## config.mk

```make
export PLATFORM = asap7
export DESIGN_NAME = uart_apb_regs
export DESIGN_NICKNAME = d
export VERILOG_FILES = /design/src/rtl/uart_apb_regs.sv
export SDC_FILE = /design/constraint.sdc
export NUM_CORES = 1
export LEC_CHECK = 0
export BUFFER_PORTS_ARGS = -buffer_cell BUFx2_ASAP7_75t_R
export CAP_MARGIN = 25
export CELL_PAD_IN_SITES_DETAIL_PLACEMENT = 1
export CELL_PAD_IN_SITES_GLOBAL_PLACEMENT = 1
export CORE_ASPECT_RATIO = 0.7
export CORE_UTILIZATION = 48
export CORNER = WC
export DETAILED_ROUTE_END_ITERATION = 12
export PLACE_DENSITY_LB_ADDON = 0.1
export SKIP_CTS_REPAIR_TIMING = 1
export SLEW_MARGIN = 25
export SYNTH_ARGS = -nofsm -noshare
export SYNTH_HDL_FRONTEND = slang
export SYNTH_SLANG_ARGS = --single-unit
```

## constraint.sdc

```tcl
# times in ps, capacitances in fF
create_clock -name pclk -period 710 [get_ports pclk]
set_input_delay 71 -clock pclk [delete_from_list [all_inputs] [get_ports pclk]]
set_output_delay 71 -clock pclk [all_outputs]
set_load 1 [all_outputs]
```

## src/rtl/uart_apb_regs.sv

```systemverilog
// UART APB register block: control/status registers plus TX and RX byte
// FIFOs exchanged with the serial core over valid/ready handshakes.

// Circular byte FIFO with power-of-two depth and wrapping pointers.
module uart_apb_fifo #(
  parameter int DEPTH = 16
) (
  input  logic       pclk,
  input  logic       presetn,
  input  logic       push_req,
  input  logic [7:0] wdata,
  input  logic       pop_req,
  output logic [7:0] head,
  output logic       full,
  output logic       empty,
  output logic       ovf
);

  localparam int AW = (DEPTH > 1) ? $clog2(DEPTH) : 1;

  logic [7:0]    mem [DEPTH];
  logic [AW-1:0] wptr;
  logic [AW-1:0] rptr;
  logic [AW:0]   count;
  logic          push;
  logic          pop;

  assign full  = (count == (AW+1)'(DEPTH));
  assign empty = (count == '0);

  // A pop on an empty FIFO is a no-op; a pop on a full FIFO frees the slot
  // the same-cycle push lands in, so only an un-popped full FIFO overflows.
  assign pop  = pop_req & ~empty;
  assign push = push_req & (~full | pop);
  assign ovf  = push_req & full & ~pop;

  // Empty FIFO presents zero so the head never exposes stale storage.
  assign head = empty ? 8'h00 : mem[rptr];

  // NOTE: storage array has no reset; validity is tracked by count/pointers.
  always_ff @(posedge pclk) begin
    if (push) mem[wptr] <= wdata;
  end

  // Pointers and occupancy count.
  // NOTE: sequential state uses non-blocking assignments only.
  always_ff @(posedge pclk or negedge presetn) begin
    if (!presetn) begin
      wptr  <= '0;
      rptr  <= '0;
      count <= '0;
    end else begin
      if (push) wptr <= wptr + 1'b1;
      if (pop)  rptr <= rptr + 1'b1;
      case ({push, pop})
        2'b10:   count <= count + 1'b1;
        2'b01:   count <= count - 1'b1;
        default: count <= count;
      endcase
    end
  end

endmodule

// APB slave register block.
module uart_apb_regs #(
  parameter int          FIFO_DEPTH = 16,
  parameter logic [15:0] BAUD_RST   = 16'd27
) (
  input  logic        pclk,
  input  logic        presetn,
  input  logic [31:0] paddr,
  input  logic [31:0] pwdata,
  input  logic        psel,
  input  logic        penable,
  input  logic        pwrite,
  output logic [31:0] prdata,
  output logic        uart_int,
  output logic [7:0]  tx_data,
  output logic        tx_valid,
  input  logic        tx_ready,
  input  logic [7:0]  rx_data,
  input  logic        rx_valid,
  output logic        tx_en,
  output logic        rx_en,
  output logic [15:0] baud_div
);

  localparam logic [5:0] REG_TXDATA = 6'h00;
  localparam logic [5:0] REG_RXDATA = 6'h01;
  localparam logic [5:0] REG_STATUS = 6'h02;
  localparam logic [5:0] REG_CTRL   = 6'h03;
  localparam logic [5:0] REG_BAUD   = 6'h04;

  logic [5:0]  reg_sel;
  logic        setup_rd;
  logic        acc_wr;
  logic        acc_rd;

  logic [3:0]  ctrl;
  logic        rx_int_en;
  logic        tx_int_en;
  logic        rx_ovf;
  logic        tx_ovf;

  logic        tx_push_req;
  logic        tx_pop;
  logic        tx_full;
  logic        tx_empty;
  logic        tx_ovf_set;
  logic [7:0]  tx_head;

  logic        rx_push_req;
  logic        rx_pop_req;
  logic        rx_full;
  logic        rx_empty;
  logic        rx_ovf_set;
  logic [7:0]  rx_head;

  logic        tx_ovf_clr;
  logic        rx_ovf_clr;
  logic [31:0] rd_mux;
  logic        int_cond;
  logic        unused_bits;

  assign reg_sel  = paddr[7:2];
  assign setup_rd = psel & ~penable & ~pwrite;
  assign acc_wr   = psel & penable & pwrite;
  assign acc_rd   = psel & penable & ~pwrite;

  assign unused_bits = ^{paddr[31:8], paddr[1:0], pwdata[31:16]};

  assign tx_en     = ctrl[0];
  assign rx_en     = ctrl[1];
  assign rx_int_en = ctrl[2];
  assign tx_int_en = ctrl[3];

  // TX path: bus pushes, serial core pops on handshake.
  assign tx_push_req = acc_wr & (reg_sel == REG_TXDATA);
  assign tx_valid    = tx_en & ~tx_empty;
  assign tx_pop      = tx_valid & tx_ready;
  assign tx_data     = tx_head;

  uart_apb_fifo #(.DEPTH(FIFO_DEPTH)) u_tx_fifo (
    .pclk     (pclk),
    .presetn  (presetn),
    .push_req (tx_push_req),
    .wdata    (pwdata[7:0]),
    .pop_req  (tx_pop),
    .head     (tx_head),
    .full     (tx_full),
    .empty    (tx_empty),
    .ovf      (tx_ovf_set)
  );

  // RX path: serial core pushes, a bus read of RXDATA pops.
  assign rx_push_req = rx_valid & rx_en;
  assign rx_pop_req  = acc_rd & (reg_sel == REG_RXDATA);

  uart_apb_fifo #(.DEPTH(FIFO_DEPTH)) u_rx_fifo (
    .pclk     (pclk),
    .presetn  (presetn),
    .push_req (rx_push_req),
    .wdata    (rx_data),
    .pop_req  (rx_pop_req),
    .head     (rx_head),
    .full     (rx_full),
    .empty    (rx_empty),
    .ovf      (rx_ovf_set)
  );

  assign tx_ovf_clr = acc_wr & (reg_sel == REG_STATUS) & pwdata[5];
  assign rx_ovf_clr = acc_wr & (reg_sel == REG_STATUS) & pwdata[4];

  // Read data selection from current state.
  // NOTE: every combinational output gets a default first so no latch forms.
  always_comb begin
    rd_mux = 32'h0;
    case (reg_sel)
      REG_RXDATA: rd_mux = {24'h0, rx_head};
      REG_STATUS: rd_mux = {26'h0, tx_ovf, rx_ovf, rx_empty, rx_full,
                            tx_empty, tx_full};
      REG_CTRL:   rd_mux = {28'h0, ctrl};
      REG_BAUD:   rd_mux = {16'h0, baud_div};
      default:    rd_mux = 32'h0;
    endcase
  end

  assign int_cond = (rx_int_en & ~rx_empty) | (tx_int_en & tx_empty)
                  | rx_ovf | tx_ovf;

  // Configuration registers, sticky overflow flags, read data and interrupt.
  always_ff @(posedge pclk or negedge presetn) begin
    if (!presetn) begin
      ctrl     <= 4'h0;
      baud_div <= BAUD_RST;
      tx_ovf   <= 1'b0;
      rx_ovf   <= 1'b0;
      prdata   <= 32'h0;
      uart_int <= 1'b0;
    end else begin
      if (acc_wr && reg_sel == REG_CTRL) ctrl     <= pwdata[3:0];
      if (acc_wr && reg_sel == REG_BAUD) baud_div <= pwdata[15:0];
      // A set arriving with a clear wins, so no overflow event is lost.
      tx_ovf   <= tx_ovf_set | (tx_ovf & ~tx_ovf_clr);
      rx_ovf   <= rx_ovf_set | (rx_ovf & ~rx_ovf_clr);
      if (setup_rd) prdata <= rd_mux;
      uart_int <= int_cond;
    end
  end

endmodule

```

* Word level (Yosys, flattened, before mapping)
Memories as Yosys holds them, arrays and structs flattened. Index checks and enable logic that the tools add are counted.
Storage, ports and cells: register bits 81, bits in writable memories 256, bits of input ports 79, word-level logic and storage cells 90, memories 2
Memory list:
- u_rx_fifo.mem | words 16, width 8, read ports 1, clocked after memory_dff 0, wr ports 1, RTL line 21 | logic [7:0] mem [DEPTH];
- u_tx_fifo.mem | words 16, width 8, read ports 1, clocked after memory_dff 0, wr ports 1, RTL line 21
Operators by class: $add $sub $neg 8, equal/unequal tests 10, muxes and demuxes 9, bitwise operators 42, reductions and logical operators 7
Operators with widths (count):
- 16-bit one-hot mux with 4 select lines | 1
- 1-bit AND | 25
- 5-bit one-hot mux with 2 select lines | 2
- 4-bit by 1-bit adder with 4-bit output (second input constant) | 4
- 8-bit two-way mux | 2
- 6-bit by 2-bit equality test with 1-bit output (second input constant) | 2
- 5-bit by 1-bit adder with 5-bit output (second input constant) | 2
- 5-bit equality test (second input constant) | 2
- 5-bit logical NOT | 2
- 1-bit inverter | 10
- 5-bit by 1-bit subtractor with 5-bit output (second input constant) | 2
- 1-bit OR | 7
- 6-bit by 1-bit equality test with 1-bit output (second input constant) | 1
- 6-bit by 3-bit equality test with 1-bit output (second input constant) | 1
- 6-bit logical NOT | 1
- 2-bit by 1-bit equality test with 1-bit output (second input constant) | 2
- 2-bit equality test (second input constant) | 2
- 1-bit two-way mux | 4
- 2-bit nonzero test | 2
- 1-bit logical AND | 2

* Depth between registers and ports, before layout
Gate-level depths: netlist of run 1.
depth in word-level cells 9, mapped depth 12, gate-level depth less buffers 10

* Modules after synthesis
Synthesis of run 1 repeated with hierarchy kept, for this count alone.
Second synthesis, totals: cell total of the unflattened synthesis 1728, area total of the unflattened synthesis 229.577 um^2
Modules (own cells, without submodules):
- uart_apb_fifo at u_rx_fifo | instances 1, cells an instance 756, area an instance 99.902 um^2
- uart_apb_fifo at u_tx_fifo | instances 1, cells an instance 754, area an instance 99.771 um^2
- uart_apb_regs | instances 1, cells an instance 218, area an instance 29.904 um^2

* Worst setup path after synthesis of run 1
Ideal clock, no wire load.
kind input -> register, start point input paddr[5], end point register u_tx_fifo.count[3], arrival 577.3 ps, data required time 675.6 ps, slack 98.3 ps, stages 12, path buffers 2, cells stage by stage OR4x1 -> BUFx6f -> OR3x1 -> BUFx6f -> NAND2x1 -> INVx1 -> FAx1 -> INVx1 -> FAx1 -> INVx1 -> OA21x2 -> XOR2x2
On the way: longest elaborated chain between the ends 5
RTL lines:
- start, declared | RTL line 72 | input logic [31:0] paddr,
- 6-bit logical NOT * | RTL line 139 | assign tx_push_req = acc_wr & (reg_sel == REG_TXDATA);
- 1-bit AND * | RTL line 139
- 1-bit AND * | RTL line 34 | assign push = push_req & (~full | pop);
- 2-bit by 1-bit equality test with 1-bit output / 2-bit equality test (equally long branches) | RTL line 55 | case ({push, pop})
- 5-bit one-hot mux with 2 select lines / 2-bit nonzero test (equally long branches)
- end signal, assigned | RTL line 56 | 2'b10: count <= count + 1'b1;
- end signal, assigned | RTL line 57 | 2'b01: count <= count - 1'b1;
- end signal, assigned | RTL line 58 | default: count <= count;
- end, declared | RTL line 24 | logic [AW:0] count;
Mark *: on every way between the ends. The rest lies on a longest branch, timed or not. A chain may end at the register's enable or synchronous reset.

* Final worst setup path of run 1
start point register u_tx_fifo.rptr[0], end point output tx_data[2]
On the way: longest elaborated chain between the ends 2
RTL lines:
- start, declared | RTL line 23 | logic [AW-1:0] rptr;
- start signal, assigned | RTL line 54 | if (pop) rptr <= rptr + 1'b1;
- memory 16 x 8 bit
- 8-bit two-way mux | RTL line 38 | assign head = empty ? 8'h00 : mem[rptr];
- end, declared | RTL line 79 | output logic [7:0] tx_data,
Every way passes these cells.

==> metrics, run 1 <==
outcome complete, no violations; total instance count after detailed placement 2058; maximum ir drop on the vdd rail 3.14 mV; Synth Warn # 1; M4 track demand over resource 2.28%; final cell area excluding filler cells 251 um2; average wire per standard cell 2.59 um; Overall Power 1.54 mW; most heavily used metal layer in global routing M2; floorplan die height 20.6 um; GR Layer Usage M2 32.4%; switching share of total power 32.0%; worst slew pin tran 228 ps; FF-to-FF path depth 10; DR vias/cell 7.72; Final nets 2029; portion of total power attributed to sequential cells 43.0%; CP startpoint kind flip-flop; Arrival @ worst endpoint 614 ps; Worst Path Buf+Inv 2; pre-CTS setup slack 50.6 ps; worst hold slack 20.1 ps; clock edge transition at the registers on the reported setup and hold paths 26 ps; antenna cell count 0; CTS tree done; number of design-rule violations left by the first detailed-router iteration 396; sum of negative setup slack 0 ps; Synth Register Bits 321; Total GRT Usage 10.9%; Distinct cells, synth 48; layout overhead on the synthesized area 5.74%; CP peak stage delay 135 ps; cell leakage power 2920 nW; CP Max Fanout 23; classification of the worst-slack hold path in2async; num ports 139; grt total ovfl 0; post-route minimum period 685 ps; Pre-antenna DRT Iters 4; setup slack of the critical path after layout 24.7 ps; required time reported for the critical path endpoint 639 ps; share of final-layout standard cells stronger than drive strength 1 31.9%; Post-DP Area 241 um2; number of pins exceeding their max-slew limit in the final report 0; clock buffer count from CTS 19; total wire length 5510 um; Int Power 1.05 mW; CTS Buffer Depth 3; endpoint of the most critical register-to-register path u_tx_fifo.count[3]; # port buffers 80; Cell Pwr Density 6130 nW/um2; Rel. slew slack 28.8%; maximum number of pins on one net before global-route repair 74; fraction of synthesis flops using an asynchronous set or reset pin 20.2%; via count of the first global-routing pass 14.4k; instance count of the mapped netlist 1851; Die Wd 28.6 um; sw power 0.493 mW; first-pass GRT wire length 8280 um; M3 Resource Use GR 17.7%; synthesized area 238 um2; cell with the largest stage delay on the worst path DFFASRHQNx1_ASAP7_75t_R; site row count 68; placer's final routability congestion estimate 0.572; Finished Layout Cells 2129; commonest register cell after synthesis DFFHQNx1_ASAP7_75t_R; clock insertion delay at the later pin of the skew report 128 ps; Core Footprint 488 um2; portion of the post-synthesis area used by sequential elements 41.8%; Die Footprint 590 um2; total number of vias 16.4k; worst setup slack for register-to-register paths 45 ps; half-perimeter wire length of the detailed placement result 3770 um; number of hold violations in the final report 0; final cycle utilization of the critical path 96.5%; fraction of power consumed by the clock network 19.1%; DRC errors left 0; critical path type reg2out; number of maximum-capacitance constraint violations 0; worst clock skew 13.0 ps; family of cells with the greatest summed delay on the critical path buffers and inverters; endpoints failing setup 0; CP endpoint kind output pin; sequence of cells on the critical path BUFx2 -> NAND2x1 -> OA211x2 -> OR3x1 -> AND3x1 -> OA21x2 -> BUFx2; Antenna Nets Post-Route 0; Max Fclk 1460 MHz; Crit Reg-Reg Startpoint u_tx_fifo.count[2]; starting density of the core 48.8%; combinational share of power 37.9%; syn avg cell area 0.128 um2; RSZ-0062 raised after global routing false; most repeated library cell on the critical path BUFx2_ASAP7_75t_R; Filler cells 3330; htree depth 1; number of clock sinks seen by CTS 321; utilization after layout 51.6%; clock root buffer BUFx8_ASAP7_75t_R
-- cells in the final DEF (no fill, tap or decap), types with 6 or more instances in the layout --
cell type,netlist,routed
AND2x2_ASAP7_75t_R,62,62
AND3x1_ASAP7_75t_R,79,79
AND4x1_ASAP7_75t_R,6,6
AO21x1_ASAP7_75t_R,113,112
AO21x2_ASAP7_75t_R,17,18
AO221x1_ASAP7_75t_R,17,17
AOI211x1_ASAP7_75t_R,11,11
AOI21x1_ASAP7_75t_R,8,8
BUFx16f_ASAP7_75t_R,0,16
BUFx2_ASAP7_75t_R,107,123
BUFx3_ASAP7_75t_R,29,14
BUFx4f_ASAP7_75t_R,1,17
BUFx6f_ASAP7_75t_R,15,7
DFFASRHQNx1_ASAP7_75t_R,65,65
DFFHQNx1_ASAP7_75t_R,256,256
INVx1_ASAP7_75t_R,216,215
INVx3_ASAP7_75t_R,0,8
NAND2x1_ASAP7_75t_R,312,312
NOR2x1_ASAP7_75t_R,35,35
OA211x2_ASAP7_75t_R,93,93
OA21x2_ASAP7_75t_R,204,204
OA31x2_ASAP7_75t_R,6,6
OAI21x1_ASAP7_75t_R,20,20
OR2x2_ASAP7_75t_R,13,13
OR3x1_ASAP7_75t_R,68,68
OR4x1_ASAP7_75t_R,11,11
OR4x2_ASAP7_75t_R,9,9
OR5x1_ASAP7_75t_R,17,17
TIEHIx1_ASAP7_75t_R,1,65
TIELOx1_ASAP7_75t_R,1,16
XNOR2x2_ASAP7_75t_R,17,17
-- power by group through the flow --
stage                     sequential (mW)  clock [mW]  combinational (mW)
after floorplan                     0.657           0               0.506
after global placement              0.674           0               0.567
after detailed placement            0.676           0               0.577
after CTS                           0.663       0.299               0.580
after global routing                0.670       0.311               0.613
final                               0.663       0.295               0.583
-- worst min-delay path, delay by kind of cell --
| family | cells | cell delay [ps] |
|---|---|---|
| buf+inv | 3 | 121 |
-- sequential cells by signal, summed over array words and instances (netlist names), 5 cells and up --
register and cells:
baud_div 16, prdata 16, u_tx_fifo.mem 128, u_rx_fifo.count 5, u_tx_fifo.count 5, u_rx_fifo.mem 128
-- logic make-up (layout without fill, tap and decap cells) --
| logic type | after synthesis | count (layout) | share of synthesized area, % |
|---|---|---|---|
| AO/OA/AOI/OAI | 499 | 499 | 22.7 |
| adder cells (fa/ha/maj) | 3 | 3 | 0.257 |
| XOR/XNOR | 21 | 21 | 1.43 |
| AND/OR/NAND/NOR | 626 | 626 | 23.7 |
| other | 2 | 81 | 0.0368 |
| flip-flops | 321 | 321 | 41.8 |
| buffers and inverters | 379 | 407 | 10.1 |
-- Yosys cell counts, types with 3 or more instances --
| cell | n | area (um2) |
|---|---|---|
| AO221x1_ASAP7_75t_R | 17 | 2.48 |
| DFFHQNx1_ASAP7_75t_R | 256 | 74.6 |
| AOI22x1_ASAP7_75t_R | 3 | 0.437 |
| BUFx2_ASAP7_75t_R | 107 | 7.80 |
| OR4x1_ASAP7_75t_R | 11 | 1.12 |
| AO21x1_ASAP7_75t_R | 113 | 9.89 |
| OAI21x1_ASAP7_75t_R | 20 | 2.33 |
| NAND2x1_ASAP7_75t_R | 312 | 27.3 |
| OR5x2_ASAP7_75t_R | 4 | 0.525 |
| OR4x2_ASAP7_75t_R | 9 | 1.05 |
| INVx1_ASAP7_75t_R | 216 | 9.45 |
| AND3x1_ASAP7_75t_R | 79 | 6.91 |
| OR3x1_ASAP7_75t_R | 68 | 5.95 |
| AOI21x1_ASAP7_75t_R | 8 | 0.933 |
| AND5x1_ASAP7_75t_R | 5 | 0.583 |
| AO21x2_ASAP7_75t_R | 17 | 1.74 |
| OA211x2_ASAP7_75t_R | 93 | 10.8 |
| AND4x1_ASAP7_75t_R | 6 | 0.612 |
| AND2x2_ASAP7_75t_R | 62 | 5.42 |
| BUFx6f_ASAP7_75t_R | 15 | 2.19 |
| OA21x2_ASAP7_75t_R | 204 | 20.8 |
| DFFASRHQNx1_ASAP7_75t_R | 65 | 24.6 |
| BUFx3_ASAP7_75t_R | 29 | 2.54 |
| OR2x2_ASAP7_75t_R | 13 | 1.14 |
| BUFx12f_ASAP7_75t_R | 5 | 1.31 |
| OR5x1_ASAP7_75t_R | 17 | 1.98 |
| AOI211x1_ASAP7_75t_R | 11 | 1.92 |
| NOR2x1_ASAP7_75t_R | 35 | 3.06 |
| XNOR2x2_ASAP7_75t_R | 17 | 2.73 |
| OA31x2_ASAP7_75t_R | 6 | 1.31 |
| FAx1_ASAP7_75t_R | 3 | 0.612 |
-- routing by layer --
metal	wire length [um]	part of all wire (%)
M7	0	0
M6	0	0
M5	121	2.2
M4	529	9.6
M3	2220	40
M2	2640	48
-- layout make-up --
| cell class | instances | area (um2) | share of cell area (%) |
|---|---|---|---|
| multi-input combinational | 1149 | 114 | 45.5 |
| sequential | 321 | 99.3 | 39.5 |
| timing repair buffer | 158 | 13.0 | 5.16 |
| inverter | 217 | 9.52 | 3.79 |
| clock buffer | 24 | 6.25 | 2.49 |
| tap | 171 | 4.99 | 1.98 |
| tie | 81 | 3.54 | 1.41 |
| clock inverter | 8 | 0.583 | 0.232 |
-- how the worst max path moves through the flow --
stage                            start  slack (ps)  cells after the start            endpoint
detailed placement  u_tx_fifo.count[2]          51                     10  u_tx_fifo.count[3]
floorplan                     paddr[5]          98                     12  u_tx_fifo.count[3]
global placement    u_tx_fifo.count[2]          62                     10  u_tx_fifo.count[3]
finish               u_tx_fifo.rptr[0]          25                      7          tx_data[2]
CTS                  u_tx_fifo.rptr[1]         0.9                      8          tx_data[5]
global route         u_tx_fifo.rptr[0]         0.7                      7          tx_data[2]
No activity file was read; power rests on OpenSTA's default activity.
==> inputs of run 2 (changes only) <==
- CORE_UTILIZATION: 48 -> 50
- CTS_BUF_LIST: unset -> BUFx4_ASAP7_75t_R
==> run 2 against run 1 <==
Core utilization up 3.2 points. Wire length up 1.1%. Non-clock buffer count is 41 higher. Clock skew rose by 0.63 ps. Final area is 2.5% higher. Clock power increased by 12%. Largest cell class unchanged.
==> metrics, run 2 (synthesis gave the netlist of run 1 again) <==
total wire length 5570 um; clock root buffer BUFx4_ASAP7_75t_R; half-perimeter wire length of the detailed placement result 3740 um; CP Max Fanout 14; M4 Wirelength 617 um; first-pass GRT wire length 8220 um; Rel. slew slack 26.7%; site row count 67; pre-CTS setup slack 57.5 ps; placer's final routability congestion estimate 0.586; Total GRT Usage 11.4%; grt total ovfl 0; cell leakage power 3000 nW; required time reported for the critical path endpoint 639 ps; DRC errors left 0; classification of the worst-slack hold path in2reg; wl on M2 2520 um; clock insertion delay at the later pin of the skew report 153 ps; clock buffer count from CTS 55; most common cell after layout, fill and taps aside NAND2x1_ASAP7_75t_R; Crit Reg-Reg Startpoint u_tx_fifo.count[2]; layout overhead on the synthesized area 8.43%; share of final-layout standard cells stronger than drive strength 1 35.3%; RSZ-0062 raised after global routing false; # port buffers 80; CTS Buffer Depth 3; endpoints failing setup 0; maximum number of pins on one net before global-route repair 74; Final nets 2106; starting density of the core 50.5%; clock edge transition at the registers on the reported setup and hold paths 30 ps; Die Wd 28.1 um; Core Footprint 471 um2; Overall Power 1.59 mW; worst clock skew 13.6 ps; worst slew pin tran 234 ps; Max Fclk 1470 MHz; CP endpoint kind output pin; num ports 139; total number of vias 17.0k; sum of negative setup slack 0 ps; Antenna Nets Post-Route 0; final cycle utilization of the critical path 96.0%; worst setup slack for register-to-register paths 51 ps; critical path type reg2out; via count of the first global-routing pass 14.9k; launch point of the worst hold path psel; largest registers u_rx_fifo.mem: 128 flops, u_tx_fifo.mem: 128 flops; Cell Pwr Density 6170 nW/um2; maximum ir drop on the vdd rail 1.85 mV; number of pins exceeding their max-slew limit in the final report 0; antenna cell count 0; floorplan die height 20.2 um; number of design-rule violations left by the first detailed-router iteration 313; Pre-antenna DRT Iters 4; setup slack of the critical path after layout 28.4 ps; DR vias/cell 7.63; Die Footprint 568 um2; average wire per standard cell 2.50 um; number of maximum-capacitance constraint violations 0; number of clock sinks seen by CTS 321; commonest cells after routing, fill and taps aside NAND2x1_ASAP7_75t_R (312), DFFHQNx1_ASAP7_75t_R (256), INVx1_ASAP7_75t_R (217); htree depth 2; post-route minimum period 682 ps; number of hold violations in the final report 0; Routed M3 length 2320 um; CP startpoint kind flip-flop; critical path launch point u_tx_fifo.rptr[0]; CTS tree done; outcome complete, no violations; Arrival @ worst endpoint 611 ps
-- run 2: changes by cell type in the layout (fill, tap and decap cells not counted), moves of 4 or more --
cell                 change
BUFx5_ASAP7_75t_R        +6
BUFx16f_ASAP7_75t_R     -16
BUFx8_ASAP7_75t_R        -4
BUFx4_ASAP7_75t_R       +91
BUFx4f_ASAP7_75t_R       +5
INVx3_ASAP7_75t_R        -7
BUFx2_ASAP7_75t_R       +27
-- run 2: layout make-up --
cell class | instances | area, um2
multi-input combinational | 1149 | 114
tap | 168 | 4.90
fill | 3392 | 213
timing repair buffer | 199 | 16.7
inverter | 217 | 9.52
tie | 81 | 3.54
clock inverter | 6 | 0.335
sequential | 321 | 99.3
clock buffer | 91 | 9.29
-- run 2: power breakdown --
part | total, mW | internal (mW) | leakage (nW) | switching [mW]
sequential | 0.661 | 0.585 | 979 | 0.0751
clock | 0.331 | 0.179 | 154 | 0.151
combinational | 0.601 | 0.325 | 1860 | 0.274
-- run 2: per-layer routing --
metal / vias to the layer above / global-route usage, % / part of all wire [%]
M1: 6400 / - / -
M2: 9549 / 32.0 / 45
M3: 955 / 19.1 / 42
M4: 130 / 3.01 / 11
M5: 0 / 2.15 / 2.1
M6: 0 / 0 / 0
M7: - / 0 / 0
-- run 2: through the flow --
step           utilization (%)  hold slack (ps)  instances  instance area, um2
4_1_cts                   53.2            -61.1       2152                 251
5_1_grt                   54.8             5.13       2232                 258
2_1_floorplan                -             28.2       1930                 241
3_3_place_gp              51.0             82.6       2049                 240
3_5_place_dp              51.2             83.4       2055                 241
6_report                  54.8             18.5       2232                 258
-- run 2: path summary, 6_finish.rpt --
path                       cells past startpoint                  to
setup / recovery                               8          tx_data[6]
hold / removal                                 4              tx_ovf
setup reg to reg                              10  u_tx_fifo.count[3]
hold reg to reg                                1           prdata[9]
max in group asynchronous                      7        baud_div[12]
min in group asynchronous                      5  u_tx_fifo.count[4]
-- run 2: critical path: stages (launching register included) --
cell and delay [ps]:
DFFASRHQNx1_ASAP7_75t_R 113, BUFx6f_ASAP7_75t_R 53, BUFx5_ASAP7_75t_R 56, NAND2x1_ASAP7_75t_R 17, OA211x2_ASAP7_75t_R 56, OR3x1_ASAP7_75t_R 49, AND3x1_ASAP7_75t_R 34, OA21x2_ASAP7_75t_R 40
BUFx2_ASAP7_75t_R 30
==> inputs of run 3 (changes only) <==
- CORE_UTILIZATION: 50 -> 53
- clock period: 710 -> 789 ps (I/O delays scaled with it)
==> run 3 against run 2 <==
Clock power decreased by 17%. Core utilization is 2.6 points higher. Clock-buffer cell count decreased by 16. Wire length shrank 1.7%. Largest cell class unchanged. Non-clock buffer count down 27. Die area is 5.2% lower. Clock skew grew 0.63 ps. Combinational power decreased by 13%. Register-to-register slack gained 71 ps. Worst hold slack got worse by 8.7 ps. Largest power group unchanged. Critical endpoint is now tx_data[3].
==> metrics, run 3 (synthesis gave the netlist of run 1 again) <==
CP endpoint kind output pin; Die Footprint 539 um2; launch point of the worst hold path pwdata[2]; sequence of cells on the critical path INVx1 -> BUFx2 -> OA211x2 -> OR3x1 -> AND3x1 -> OA21x2 -> BUFx2; final cell area excluding filler cells 255 um2; Filler cells 3221; largest registers u_rx_fifo.mem: 128 flops, u_tx_fifo.mem: 128 flops; clock edge transition at the registers on the reported setup and hold paths 31 ps; Core Footprint 444 um2; post-route minimum period 751 ps; CTS Buffer Depth 3; # port buffers 80; FF-to-FF path depth 10; Max Fclk 1330 MHz; DRC errors left 0; grt total ovfl 0; Total GRT Usage 11.8%; Worst Path Buf+Inv 3; total number of vias 16.9k; commonest cells after routing, fill and taps aside NAND2x1_ASAP7_75t_R (312), DFFHQNx1_ASAP7_75t_R (256), INVx1_ASAP7_75t_R (218); clock insertion delay at the later pin of the skew report 152 ps; average wire per standard cell 2.49 um; family of cells with the greatest summed delay on the critical path flip-flops; endpoint of the most critical register-to-register path u_tx_fifo.count[3]; htree depth 2; Antenna Nets Post-Route 0; Final nets 2078; half-perimeter wire length of the detailed placement result 3660 um; Arrival @ worst endpoint 672 ps; starting density of the core 53.6%; worst clock skew 14.2 ps; clock buffer count from CTS 54; number of clock sinks seen by CTS 321; classification of the worst-slack hold path in2reg; required time reported for the critical path endpoint 710 ps; endpoints failing setup 0; Crit Reg-Reg Startpoint u_tx_fifo.count[2]; num ports 139; site row count 65; total wire length 5480 um; share of final-layout standard cells stronger than drive strength 1 34.2%; number of cells on the worst hold path 2; DR vias/cell 7.71; floorplan die height 19.7 um; most repeated library cell on the critical path BUFx2_ASAP7_75t_R; outcome complete, no violations; Cell Pwr Density 5480 nW/um2; final cycle utilization of the critical path 95.2%; antenna cell count 0; CP peak stage delay 153 ps; placer's final routability congestion estimate 0.585; Die Wd 27.3 um; CTS tree done; clock root buffer BUFx4_ASAP7_75t_R; worst setup slack for register-to-register paths 123 ps; Pre-antenna DRT Iters 6; layout overhead on the synthesized area 7.06%; cell leakage power 2940 nW; number of pins exceeding their max-slew limit in the final report 0; Hold EP ctrl[2]; number of maximum-capacitance constraint violations 0; cell with the largest stage delay on the worst path DFFASRHQNx1_ASAP7_75t_R; CP Max Fanout 32; Post-DP Area 240 um2; maximum number of pins on one net before global-route repair 74; first-pass GRT wire length 8110 um; Rel. slew slack 26.8%; most common cell after layout, fill and taps aside NAND2x1_ASAP7_75t_R; worst slew pin tran 234 ps; maximum ir drop on the vdd rail 1.57 mV; number of hold violations in the final report 0; RSZ-0062 raised after global routing false; CP startpoint kind flip-flop; number of design-rule violations left by the first detailed-router iteration 464; sum of negative setup slack 0 ps; via count of the first global-routing pass 14.8k; critical path type reg2out
==> run 3: changes by cell type in the layout (fill, tap and decap cells not counted), sizes merged <==
cell,before,now
BUF,290,247
INV,223,235
==> run 3: worst max-delay path by stage <==
stage | startpoint | end | slack, ps | cells after the start
after floorplan | paddr[5] | u_tx_fifo.count[3] | 169 | 12
after global placement | paddr[5] | u_tx_fifo.count[3] | 129 | 11
after detailed placement | paddr[5] | u_tx_fifo.count[3] | 120 | 11
after CTS | u_tx_fifo.rptr[1] | tx_data[3] | 36 | 7
after global routing | u_tx_fifo.rptr[1] | tx_data[3] | 3 | 7
final | u_tx_fifo.rptr[1] | tx_data[3] | 38 | 7
==> run 3: per-stage QoR <==
| stage | utilization (%) | hold WS, ps | std cells | worst slack (ps) | total power, mW |
|---|---|---|---|---|---|
| final | 57.4 | 9.81 | 2196 | 38.1 | 1.40 |
| after global routing | 57.4 | -0.362 | 2196 | 2.92 | 1.44 |
| after CTS | 56.0 | -55.6 | 2131 | 36.1 | 1.39 |
| after detailed placement | 54.0 | 82.7 | 2038 | 120 | 1.12 |
| after global placement | 53.9 | 81.9 | 2032 | 129 | 1.11 |
| after floorplan | - | 36.1 | 1930 | 169 | 1.05 |
==> run 3: metal layers <==
metal | vias to the layer above | global-route usage, % | routed length, um
M1 | 6342 | - | -
M2 | 9490 | 33.3 | 2450
M3 | 961 | 20.0 | 2310
M4 | 130 | 2.93 | 609
M5 | 0 | 2.24 | 114
M6 | 0 | 0 | 0
M7 | - | 0 | 0
==> run 3: cell type report <==
type,count,area (um2),area share [%]
tie cells,81,3.54,1.39
repair buffers,172,14.5,5.69
clock inverters,18,1.05,0.412
inverters,217,9.52,3.74
clock buffers,75,7.65,3.01
well taps,163,4.75,1.87
multi-input cells,1149,114,44.9
flip-flops and latches,321,99.3,39.0
==> run 3: worst reg2reg max path: cells and delay by family (launching register included) <==
kind / cells / stage delay (ps)
fa+ha+maj: 2 / 108
compound gates: 1 / 39
buf+inv: 3 / 108
simple gates: 3 / 222
flops: 1 / 112
xor+xnor: 1 / 49
==> run 3: power by group <==
| group | internal, mW | switching, mW |
|---|---|---|
| Sequential | 0.526 | 0.0708 |
| Combinational | 0.280 | 0.239 |
| Clock | 0.136 | 0.139 |
